<file path="config.mk">
export PLATFORM = asap7
export DESIGN_NAME = conf_merge_arbiter
export DESIGN_NICKNAME = d
export VERILOG_FILES = /design/src/rtl/conf_merge_pkg.sv /design/src/rtl/rr_pick_n.sv /design/src/rtl/conf_merge_arbiter.sv
export SDC_FILE = /design/constraint.sdc
export NUM_CORES = 1
export LEC_CHECK = 0
export BUFFER_PORTS_ARGS = -buffer_cell BUFx3_ASAP7_75t_R
export CORE_UTILIZATION = 60
export CORNER = BC
export CTS_CLUSTER_SIZE = 25
export DETAILED_ROUTE_END_ITERATION = 8
export GPL_TIMING_DRIVEN = 1
export HOLD_SLACK_MARGIN = 6.0
export PLACE_DENSITY = 0.85
export RECOVER_POWER = 25
export SYNTH_ARGS = -nofsm -noshare
export SYNTH_HDL_FRONTEND = slang
export SYNTH_HIERARCHICAL = 1
export SYNTH_MINIMUM_KEEP_SIZE = 0
export SYNTH_SLANG_ARGS = --single-unit
</file>
<file path="constraint.sdc">
# times in ps, capacitances in fF
create_clock -name clk -period 330 [get_ports clk]
set_clock_uncertainty 20 [all_clocks]
set_input_delay 49.5 -clock clk [delete_from_list [all_inputs] [get_ports clk]]
set_output_delay 49.5 -clock clk [all_outputs]
set_load 1 [all_outputs]
</file>
<file path="src/rtl/conf_merge_pkg.sv">
// ---------------------------------------------------------------------------
// conf_merge_pkg
// Shared types and constants for the configuration merge arbiter.
//   state_t      : arbiter FSM state encoding (2 bits)
//   ERR_*        : bit positions inside the sticky error vector
// ---------------------------------------------------------------------------
package conf_merge_pkg;

    typedef enum logic [1:0] {
        IDLE      = 2'd0,
        DRIVE     = 2'd1,
        WAIT_FREE = 2'd2,
        RELEASE   = 2'd3
    } state_t;

    localparam int ERR_OVERRUN  = 0;
    localparam int ERR_SPURIOUS = 1;
    localparam int ERR_TIMEOUT  = 2;
    localparam int ERR_W        = 3;

endpackage

</file>
<file path="src/rtl/rr_pick_n.sv">
// ---------------------------------------------------------------------------
// rr_pick_n
// Combinational round-robin picker. Searches req upward starting one past
// ptr, wrapping at N_PORTS-1, and returns the first set bit.
// Ports:
//   req  in  N_PORTS  request vector
//   ptr  in  IDX_W    index of the most recently served port
//   any  out 1        at least one request is set
//   idx  out IDX_W    selected port (0 when any is low)
// ---------------------------------------------------------------------------
module rr_pick_n
    import conf_merge_pkg::*;
#(
    parameter int N_PORTS = 4,
    parameter int IDX_W   = $clog2(N_PORTS)
) (
    input  logic [N_PORTS-1:0] req,
    input  logic [IDX_W-1:0]   ptr,
    output logic               any,
    output logic [IDX_W-1:0]   idx
);

    localparam logic [IDX_W-1:0] LAST = IDX_W'(N_PORTS - 1);

    always_comb begin
        logic [IDX_W-1:0] k;
        any = 1'b0;
        idx = '0;
        k   = ptr;
        // Walk N_PORTS candidates; the wrap compare keeps k in range even
        // when N_PORTS is not a power of two.
        for (int i = 0; i < N_PORTS; i++) begin
            k = (k == LAST) ? '0 : k + IDX_W'(1);
            if (!any && req[k]) begin
                any = 1'b1;
                idx = k;
            end
        end
    end

endmodule

</file>
<file path="src/rtl/conf_merge_arbiter.sv">
// ---------------------------------------------------------------------------
// conf_merge_arbiter
// Shares one downstream drive/free channel between N_PORTS requesters with
// round-robin fairness and a single outstanding transaction. Detects
// overrun, spurious free and resource timeout (forced release).
// Ports:
//   clk            in   system clock
//   rst            in   asynchronous active-high reset
//   i_drive        in   per-port one-cycle request pulses
//   o_free         out  one-cycle completion pulse to the served port
//   o_driveNext    out  one-cycle drive pulse to the shared resource
//   i_freeNext     in   one-cycle completion pulse from the resource
//   o_owner        out  index of the served port (valid while o_busy)
//   o_busy         out  high from grant until release completes
//   i_clr_err      in   synchronous clear of the sticky error flags
//   o_err_overrun  out  sticky: request while the same port was pending
//   o_err_spurious out  sticky: i_freeNext outside WAIT_FREE
//   o_err_timeout  out  sticky: forced release occurred
//
// state     | meaning
// ----------+--------------------------------------------------------------
// IDLE      | no transaction; grant the next pending port round-robin
// DRIVE     | o_driveNext high for this cycle; timeout counter cleared
// WAIT_FREE | waiting for i_freeNext, counting toward forced release
// RELEASE   | o_free[owner] high for this cycle; rr pointer moves to owner
// ---------------------------------------------------------------------------
module conf_merge_arbiter
    import conf_merge_pkg::*;
#(
    parameter int N_PORTS = 4,
    parameter int IDX_W   = $clog2(N_PORTS),
    parameter int TIMEOUT = 255,
    parameter int TO_W    = 8
) (
    input  logic               clk,
    input  logic               rst,
    input  logic [N_PORTS-1:0] i_drive,
    output logic [N_PORTS-1:0] o_free,
    output logic               o_driveNext,
    input  logic               i_freeNext,
    output logic [IDX_W-1:0]   o_owner,
    output logic               o_busy,
    input  logic               i_clr_err,
    output logic               o_err_overrun,
    output logic               o_err_spurious,
    output logic               o_err_timeout
);

    localparam logic [N_PORTS-1:0] ONE_HOT0 = N_PORTS'(1);
    localparam logic [IDX_W-1:0]   PTR_RST  = IDX_W'(N_PORTS - 1);
    localparam bit                 TO_EN    = (TIMEOUT != 0);
    localparam logic [TO_W-1:0]    TO_LAST  = TO_EN ? TO_W'(TIMEOUT - 1) : '0;

    state_t             state;
    logic [N_PORTS-1:0] pend;
    logic [N_PORTS-1:0] pend_next;
    logic [N_PORTS-1:0] grant_mask;
    logic [IDX_W-1:0]   rr_ptr;
    logic [IDX_W-1:0]   pick_idx;
    logic               pick_any;
    logic               grant;
    logic               to_fire;
    logic [TO_W-1:0]    cnt;
    logic [ERR_W-1:0]   err;
    logic [ERR_W-1:0]   err_evt;
    logic [ERR_W-1:0]   err_next;

    rr_pick_n #(
        .N_PORTS (N_PORTS),
        .IDX_W   (IDX_W)
    ) u_pick (
        .req (pend),
        .ptr (rr_ptr),
        .any (pick_any),
        .idx (pick_idx)
    );

    always_comb begin
        grant      = (state == IDLE) && pick_any;
        grant_mask = grant ? (ONE_HOT0 << pick_idx) : '0;

        // The grant only sees pend as registered, so a pulse arriving in the
        // grant cycle lands in pend for the next decision. A pulse on a port
        // that is already pending is dropped and flagged.
        pend_next = (pend & ~grant_mask) | (i_drive & ~pend);

        to_fire = TO_EN && (state == WAIT_FREE) && !i_freeNext && (cnt == TO_LAST);

        err_evt               = '0;
        err_evt[ERR_OVERRUN]  = |(i_drive & pend);
        err_evt[ERR_SPURIOUS] = i_freeNext && (state != WAIT_FREE);
        err_evt[ERR_TIMEOUT]  = to_fire;

        // A new error event wins over a clear in the same cycle.
        err_next = (i_clr_err ? '0 : err) | err_evt;
    end

    always_ff @(posedge clk or posedge rst) begin
        if (rst) begin
            state       <= IDLE;
            pend        <= '0;
            rr_ptr      <= PTR_RST;
            cnt         <= '0;
            o_owner     <= '0;
            o_busy      <= 1'b0;
            o_driveNext <= 1'b0;
            o_free      <= '0;
            err         <= '0;
        end else begin
            pend        <= pend_next;
            err         <= err_next;
            o_driveNext <= 1'b0;
            o_free      <= '0;

            case (state)
                IDLE: begin
                    if (grant) begin
                        o_owner     <= pick_idx;
                        o_busy      <= 1'b1;
                        o_driveNext <= 1'b1;
                        state       <= DRIVE;
                    end
                end
                DRIVE: begin
                    cnt   <= '0;
                    state <= WAIT_FREE;
                end
                WAIT_FREE: begin
                    if (i_freeNext || to_fire) begin
                        o_free <= ONE_HOT0 << o_owner;
                        state  <= RELEASE;
                    end else begin
                        cnt <= cnt + TO_W'(1);
                    end
                end
                RELEASE: begin
                    rr_ptr <= o_owner;
                    o_busy <= 1'b0;
                    state  <= IDLE;
                end
                default: state <= IDLE;
            endcase
        end
    end

    assign o_err_overrun  = err[ERR_OVERRUN];
    assign o_err_spurious = err[ERR_SPURIOUS];
    assign o_err_timeout  = err[ERR_TIMEOUT];

endmodule

</file>
# Word-level counts from Yosys, hierarchy flattened
# Cells that the tools add are included.
# totals
word_cells,92
ff_bits,27
output_inout_bits,11
# classes
n_reduce_logical,20
n_eq_ne,12
magnitude_cmp,4
mux,33
addsub,5
n_shift,2
bitwise_logic,7
# op_table
cell,count
two-way mux 2 bit,10
case mux 8 bit (2 select lines),1
AND 4 bit,3
equality test 2 bit (second input constant),6
< comparator 2 x 3 -> 1 bit (second input constant),4
two-way mux 4 bit,3
two-way mux 1 bit,11
adder 2 x 1 -> 2 bit (second input constant),4
adder 8 x 1 -> 8 bit (second input constant),1
binary-select mux 1 bit (select 2 bit),4
equality test 8 bit (second input constant),1
two-way mux 8 bit,1
NOT 4 bit,2
case mux 2 bit (4 select lines),1
AND reduction 2 bit,4
<< shifter 1 x 2 -> 4 bit (first input constant),2
logical AND 1 bit,7
inequality test 2 bit (second input constant),3
logical NOT 1 bit,4
bitwise OR 4 bit,1
nonzero test 2 bit,2
OR reduction 4 bit,1
two-way mux 3 bit,1
bitwise OR 3 bit,1
5 further kinds,5

# Logic depth before layout (Yosys ltp)
# Gate-level depths: netlist of run 1.
# logic_depth
word_depth,19
depth_mapped,8
ltp_nobuf,8

# Hierarchy
# The synthesis of run 1 kept the hierarchy.
# by_module_without_submodules
module,cells_each,seq_area_each_um2,area_per_inst_um2,n_inst
conf_merge_arbiter,133,10.235,19.348,1
rr_pick_n,14,0.000,1.268,1

# Least setup slack after synthesis of run 1
# No wires, ideal clock.
# synth_timing
path_kind,reg-to-reg
start,register pend[3]
end,register pend[1]
path_buffers,1
arrival_ps,174.8
stages_incl_launch_ff,9
setup_slack_ps,120.6
period_less_slack_ps,209.4
setup_ps,14.7
cell_sequence,DFFASRHQNx1 > INVx1 > OR2x2 > OR3x1 > AND3x1 > BUFx2 > NAND2x1 > OR3x1 > OA21x2
# synth_between
elab_chain_cells,17
word_cells_on_any_way,28
classes_between,shift: 1; mux: 17; bitwise: 3; reduce/logical: 7
# synth_rtl
element,line,rtl
from (decl),conf_merge_arbiter.sv:55,logic [N_PORTS-1:0] pend;
from (signal assigned),conf_merge_arbiter.sv:110,pend <= pend_next;
binary-select mux 1 bit (select 2 bit),rr_pick_n.sv:34,if (!any && req[k]) begin
two-way mux 1 bit (implied by the code),rr_pick_n.sv:34,
two-way mux 1 bit,rr_pick_n.sv:34,
logical NOT 1 bit,rr_pick_n.sv:34,
logical AND 1 bit,rr_pick_n.sv:34,
two-way mux 1 bit,rr_pick_n.sv:34,
logical NOT 1 bit,rr_pick_n.sv:34,
logical AND 1 bit,rr_pick_n.sv:34,
[3 not listed],n/a,
two-way mux 1 bit *,rr_pick_n.sv:34,
net pick_any,conf_merge_arbiter.sv:60,logic pick_any;
logical AND 1 bit *,conf_merge_arbiter.sv:79,grant = (state == IDLE) && pick_any;
two-way mux 4 bit *,conf_merge_arbiter.sv:80,grant_mask = grant ? (ONE_HOT0 << pick_idx) : '0;
NOT 4 bit *,conf_merge_arbiter.sv:85,pend_next = (pend & ~grant_mask) | (i_drive & ~pend);
AND 4 bit *,conf_merge_arbiter.sv:85,
bitwise OR 4 bit *,conf_merge_arbiter.sv:85,
net pend_next[1],conf_merge_arbiter.sv:56,logic [N_PORTS-1:0] pend_next;
# The timed path passes the listed nets; every way through them passes the cells marked *. The select of a mux whose other input is x is not followed.
# A chain may end at the register's enable or synchronous reset.

# Worst setup path after layout of run 1
# layout_timing
start,register cnt[5]
end,register cnt[7]
# layout_between
elab_chain_cells,5
word_cells_on_any_way,8
classes_between,add/sub: 1; eq/ne: 2; mux: 2; reduce/logical: 3
# layout_rtl
element,line,rtl
from (decl),conf_merge_arbiter.sv:63,logic [TO_W-1:0] cnt;
from (signal assigned),conf_merge_arbiter.sv:133,cnt <= cnt + TO_W'(1);
"parallel branches: the longest is 5 deep, another holds adder 8 x 1 -> 8 bit",n/a,
# Several ways; the timed one is not identified. The select of a mux whose other input is x is not followed.

==> summary.md, run 1 <==
| Metric | Value |
|---|---|
| Worst-Skew Late Latency | 38 ps |
| Die outline area | 61.80 um2 |
| Gp weighted congestion | 0.5115 |
| CTS H-tree depth | 1 |
| TritonCTS clock tree | done |
| Share of the clock period used by the worst path after layout | 0.7471 |
| Total of warnings raised by yosys | 33 |
| Leading register cell type out of synthesis | DFFASRHQNx1_ASAP7_75t_R |
| Headroom to the max-slew limit | 0.4865 |
| Residual antenna-violating net count after detailed routing | 0 |
| Largest delay share family, worst path | simple AND/OR/NAND/NOR gates |
| Worst-Margin Slew | 164.3 ps |
| Required time worst endpoint | 338 ps |
| Worst reg2reg setup slack | 83 ps |
| Sum Neg Setup Slack | 0 ps |
| Number of top-level pins | 19 |
| Combined buffer and inverter count along the critical path | 0 |
| Count leader, synth | INVx1_ASAP7_75t_R |
| Clock tree sinks | 27 |
| Final design utilization | 0.7540 |
| Count of cells along the worst hold path | 4 |
| HPWL Detailed | 274.1 um |
| Wire length of the first global-routing pass | 618 um |
| CTS Hold Buffers Added | 7 |
| Largest fanout on the critical path | 12 |
| CTS-repair resized insts | 0 |
| Slowest library cell on the worst path | OR5x1_ASAP7_75t_R |
| Number of max-slew violations in the final report | 0 |
| Count of state elements after synthesis | 27 |
| Core Area | 33.07 um2 |
| Number of placement rows | 21 |
| Min setup slack post-route | 83.45 ps |
| Unrepaired setup endpoints after global routing | no |
| Pin count of the biggest net entering global routing | 28 |
| Peak supply drop | 11,740 uV |
| Class of the tightest hold or removal check | in2reg |
| Share of synthesized area occupied by flip-flops and latches | 0.4965 |
| Effective utilization at floorplan | 0.6235 |
| Max frequency | 4056 MHz |
| Area share of the largest cell type after synthesis | 0.4965 |
| DRC | 0 |
| Vias in the first global route | 1,355 |
| Routed len/inst | 1.517 um |
| Post CTS Setup Buffer Count | 0 |
| Post-Synthesis Cell Area | 20.62 um2 |
| Startpoint of the most critical register-to-register path | cnt[5] |
| Max-cap violations | 0 |
| Area added between synthesis and finish | 20.93% |
| Shortest period the worst path allows | 246.6 ps |
| Buffers added on ports | 18 |
| Crit path largest cell delay | 61 ps |
| Overall routed net length | 364 um |
| Master cell of the clock root buffer | BUFx2_ASAP7_75t_R |
| Result of the run | completed |
| Final #Nets | 207 |
| Mean Syn Cell Area | 0.1402 um2 |
| First-pass detailed-route iteration total | 2 |
| Fraction of registers with async set or reset after synthesis | 1.000 |
| Cell depth of the worst flop-to-flop path | 4 |
| GRT Total Usage | 0.07998 |
| Count of final setup violators | 0 |
| Via count | 1,488 |
| Final instance area | 24.93 um2 |
| Longest Clk Path Bufs | 2 |
| Destination of the worst hold path | pend[3] |
| Worst Path Arrival | 255 ps |
| Worst path cell trace | OR4x1 > OR5x1 > AOI22x1 > AO221x2 |
| Via density per instance | 6.200 |
| Count of different cell masters after synthesis | 34 |
| Destination of the worst register-to-register timing path | cnt[7] |
| TritonCTS buffer count | 3 |
| Element type at the critical path start | register |
| Power, Total | 464.3 uW |
| Critical path endpoint category | register |
| Crit Path Class | reg2reg |
| Clk slew on worst S/H paths | 32 ps |
| Final Hold Fails | 0 |
| Layout cell share with drive strength beyond 1 | 0.2778 |
| Ant. Diodes | 0 |
| Cell leakage power | 11.46 nW |
| Startpoint of the lowest-slack hold path | i_drive[3] |
| Cell count after synthesis | 147 |
| Total power per unit cell area | 18,620 mW/mm2 |
| Cell type with the highest aggregate area in the netlist | DFFASRHQNx1_ASAP7_75t_R |
| Largest cells by area after synthesis | DFFASRHQNx1_ASAP7_75t_R, INVx1_ASAP7_75t_R, OA21x2_ASAP7_75t_R |
| Most instantiated cells after synthesis | INVx1_ASAP7_75t_R, DFFASRHQNx1_ASAP7_75t_R |
| Drt first-iter violations | 33 |
| Die boundary height | 7.861 um |
| Post-Place Cell Area | 24.14 um2 |
| Die Span X | 7.861 um |
| Wire length on M4 | 37 um |
| Post-Place Setup Slack | 87.32 ps |
| Congestion Overflow GR | 0 |
| Sum of M3 wire segment lengths after detailed routing | 185 um |
| DRT M2 WL | 134 um |
==> flip-flops by register name, summed over array words and instances (netlist names) <==
register and count:
o_free 4, pend 4, o_owner 2, rr_ptr 2, err 3, o_driveNext 1
o_busy 1, state 2, cnt 8
==> layer usage <==
| metal | part of all wire | track usage |
|---|---|---|
| M2 | 0.37 | 0.1794 |
| M3 | 0.51 | 0.1660 |
| M4 | 0.10 | 0.02500 |
| M5 | 0.019 | 0.02233 |
| M6 | 0 | 0 |
| M7 | 0 | 0 |
==> cell families after synthesis <==
kind of cell	share of synthesized area
AO/OA/AOI/OAI	0.1867
XOR/XNOR	0.02334
buffers and inverters	0.1082
flip-flops	0.4965
other	0.002122
AND/OR/NAND/NOR	0.1832
==> layout make-up <==
type / instances / area (um2)
sequential: 27 / 10.24
fill: 175 / 8.136
multi-input combinational: 74 / 8.106
timing repair buffer: 25 / 2.070
inverter: 41 / 1.823
tap: 42 / 1.225
tie: 27 / 1.181
clock buffer: 4 / 0.2916
==> tightest hold or removal path, delay by kind of cell <==
kind	cells	cell delay [ps]
buffers and inverters	3	29
AO/OA/AOI/OAI	1	6
==> cell usage in the layout (no fill, tap or decap), types with 3 or more instances in the layout <==
master	Yosys	final
OR3x1_ASAP7_75t_R	6	6
AND4x1_ASAP7_75t_R	4	4
NAND2x1_ASAP7_75t_R	6	6
AND3x2_ASAP7_75t_R	4	4
AO22x1_ASAP7_75t_R	4	4
BUFx3_ASAP7_75t_R	0	17
TIEHIx1_ASAP7_75t_R	1	27
BUFx2_ASAP7_75t_R	2	12
AO221x1_ASAP7_75t_R	3	3
DFFASRHQNx1_ASAP7_75t_R	27	27
AO32x1_ASAP7_75t_R	3	3
OR4x1_ASAP7_75t_R	3	3
INVx1_ASAP7_75t_R	39	39
OA21x2_ASAP7_75t_R	6	6
AND3x1_ASAP7_75t_R	6	6
AO21x1_ASAP7_75t_R	5	5
==> worst max path at each step <==
| stage | start | end | slack (ps) | cells after the start |
|---|---|---|---|---|
| floorplan | pend[3] | pend[1] | 121 | 8 |
| global placement | cnt[5] | cnt[7] | 94 | 4 |
| detailed placement | cnt[5] | cnt[7] | 87 | 4 |
| CTS | cnt[5] | cnt[7] | 85 | 4 |
| global route | cnt[5] | cnt[7] | 78 | 4 |
| finish | cnt[5] | cnt[7] | 83 | 4 |
==> through the flow <==
step | hold slack, ps | std cells
floorplan | 17.00 | 173
global placement | 19.15 | 229
detailed placement | 20.24 | 229
CTS | 11.20 | 240
global route | 10.73 | 240
finish | 11.81 | 240
==> where the power goes <==
part           internal, mW  switching, mW
logic                 0.109          0.115
registers             0.153         0.0352
clock network        0.0163         0.0359
total                 0.278          0.186
Power figures use the tool's default switching activity.
==> inputs of run 2 (changes only) <==
--- a/config.mk
+++ b/config.mk
@@ -6,13 +6,13 @@
 export NUM_CORES = 1
 export LEC_CHECK = 0
 export BUFFER_PORTS_ARGS = -buffer_cell BUFx3_ASAP7_75t_R
-export CORE_UTILIZATION = 60
+export CORE_UTILIZATION = 52
 export CORNER = BC
 export CTS_CLUSTER_SIZE = 25
 export DETAILED_ROUTE_END_ITERATION = 8
 export GPL_TIMING_DRIVEN = 1
 export HOLD_SLACK_MARGIN = 6.0
-export PLACE_DENSITY = 0.85
+export PLACE_DENSITY = 0.79
 export RECOVER_POWER = 25
 export SYNTH_ARGS = -nofsm -noshare
 export SYNTH_HDL_FRONTEND = slang
==> constraint.sdc (replaced) <==
# times in ps, capacitances in fF
create_clock -name clk -period 200 [get_ports clk]
set_clock_uncertainty 20 [all_clocks]
set_input_delay 30 -clock clk [delete_from_list [all_inputs] [get_ports clk]]
set_output_delay 30 -clock clk [all_outputs]
set_load 1 [all_outputs]
==> run 2 against run 1 <==
Combinational power grew 110%. Utilization decreased by 4.2 points. Count of clock-buffer cells in the layout stayed put. Sequential cell count did not move. Via count grew 7.3%. Final cell count rose by 14%. Global-route usage fell by 0.91 points. Non-clock buffer count grew 29. Worst hold slack lost 3.9 ps. Critical path depth up 1. Sequential power is 54% higher. Critical path type unchanged.
==> summary.md, run 2 (synthesis gave the netlist of run 1 again) <==
| Metric | Value |
|---|---|
| Core Area | 38.90 um2 |
| GRT Total Usage | 0.07091 |
| Die boundary height | 8.296 um |
| Number of top-level pins | 19 |
| Critical path endpoint category | register |
| TritonCTS buffer count | 3 |
| Die Span X | 8.296 um |
| Drt first-iter violations | 42 |
| Final Hold Fails | 0 |
| Vias in the first global route | 1,518 |
| Registers with the most flip-flops | cnt: 8 flops, o_free: 4 flops, pend: 4 flops |
| Via density per instance | 5.846 |
| Longest Clk Path Bufs | 2 |
| Master cell of the clock root buffer | BUFx2_ASAP7_75t_R |
| Footprint of the multi-input gates | 8.179 um2 |
| Cell leakage power | 14.36 nW |
| Congestion Overflow GR | 0 |
| Via count | 1,596 |
| Number of flip-flops under the largest register name | 8 |
| Count of final setup violators | 0 |
| Sum Neg Setup Slack | 0 ps |
| Clock tree sinks | 27 |
| Max-cap violations | 0 |
| Wire length of the first global-routing pass | 630 um |
| Required time worst endpoint | 205 ps |
| Worst-Skew Late Latency | 37 ps |
| Headroom to the max-slew limit | 0.7201 |
| Overall routed net length | 373 um |
| CTS H-tree depth | 1 |
| Peak supply drop | 8732 uV |
| Final design utilization | 0.7121 |
| DRC | 0 |
| Class of the tightest hold or removal check | in2reg |
| Layout cell share with drive strength beyond 1 | 0.4097 |
| Highest-count cells in the layout ignoring fill and taps | INVx1_ASAP7_75t_R, BUFx3_ASAP7_75t_R, DFFASRHQNx1_ASAP7_75t_R, TIEHIx1_ASAP7_75t_R, BUFx2_ASAP7_75t_R |
| Sequential cell area | 10.24 um2 |
| Gp weighted congestion | 0.5003 |
| Element type at the critical path start | register |
| Post CTS Setup Buffer Count | 0 |
| TritonCTS clock tree | done |
| Unrepaired setup endpoints after global routing | yes |
| Final #Nets | 236 |
| Shortest period the worst path allows | 199.3 ps |
| Number of placement rows | 23 |
| First-pass detailed-route iteration total | 4 |
| Max frequency | 5018 MHz |
| Clk slew on worst S/H paths | 31 ps |
| Area added between synthesis and finish | 34.37% |
| Effective utilization at floorplan | 0.5300 |
| Die outline area | 68.82 um2 |
| Worst Path Arrival | 204 ps |
| Routed len/inst | 1.366 um |
| Worst hold-check slack | 7.882 ps |
| Total power per unit cell area | 30,600 mW/mm2 |
| Share of the clock period used by the worst path after layout | 0.9965 |
| Ant. Diodes | 0 |
| Buffers added on ports | 18 |
| Largest fanout on the critical path | 5 |
| Number of max-slew violations in the final report | 0 |
| Crit Path Class | reg2reg |
| Top reg by flops | cnt |
| Pin count of the biggest net entering global routing | 16 |
| Number of inserted filler cells in the final layout | 191 |
| HPWL Detailed | 288.7 um |
| Worst-Margin Slew | 89.56 ps |
| Result of the run | completed |
| Residual antenna-violating net count after detailed routing | 0 |
==> run 2: what timing repair did <==
| action | 4_1_cts | 5_1_grt |
|---|---|---|
| resized for setup | 0 | 7 |
| hold buffers | 18 | 1 |
| setup endpoints to repair | 2 | 12 |
| pin swaps | 0 | 2 |
| endpoints found under the hold margin | 23 | 1 |
==> run 2: area by class of cell <==
class                   instances  area share
inverters                      41     0.06947
well taps                      46     0.04842
multi-input cells              74      0.2953
repair buffers                 54      0.1642
clock buffers                   4     0.01053
flip-flops and latches         27      0.3695
tie cells                      27     0.04263
==> run 2: metrics by stage <==
step	cells	setup slack [ps]	total power, mW	cell area, um2
final	273	0.7001	0.8476	27.70
after detailed placement	250	3.849	0.7475	25.94
after global placement	250	5.484	0.7399	25.94
after global routing	273	-4.098	0.8768	27.70
after floorplan	173	-0.9413	0.6245	21.84
after CTS	272	-0.1141	0.8398	27.54
==> run 2: worst max-delay path, cell delays in order, from the launching register on <==
cell	delay, ps
DFFASRHQNx1_ASAP7_75t_R	49
OR4x1_ASAP7_75t_R	28
OR5x1_ASAP7_75t_R	33
BUFx3_ASAP7_75t_R	19
AOI21x1_ASAP7_75t_R	15
AND3x2_ASAP7_75t_R	22
==> run 2: where the power goes <==
group          internal, mW  switching (mW)  leakage (nW)  total (mW)
Clock                0.0270          0.0578         0.174      0.0848
Combinational         0.241           0.232          11.1       0.473
Sequential            0.252          0.0382          3.04       0.290
==> run 2: path summary, 6_finish.rpt <==
path,end,slack (ps),from,cells past startpoint
max in group asynchronous,cnt[3],96,rst,5
min in group asynchronous,state[1],11,rst,4
hold / removal,pend[0],8,i_drive[0],4
hold reg to reg,o_free[1],29,o_owner[1],1
setup reg to reg,o_free[2],0.7,cnt[6],5
setup / recovery,o_free[2],0.7,cnt[6],5
==> run 2: per-layer routing <==
layer | wire [um] | vias up | track usage
M1 | - | 628 | -
M3 | 185 | 115 | 0.1462
M5 | 10 | 0 | 0.02050
M4 | 43 | 11 | 0.02073
M6 | 0 | 0 | 0
M7 | 0 | - | 0
M2 | 134 | 842 | 0.1591
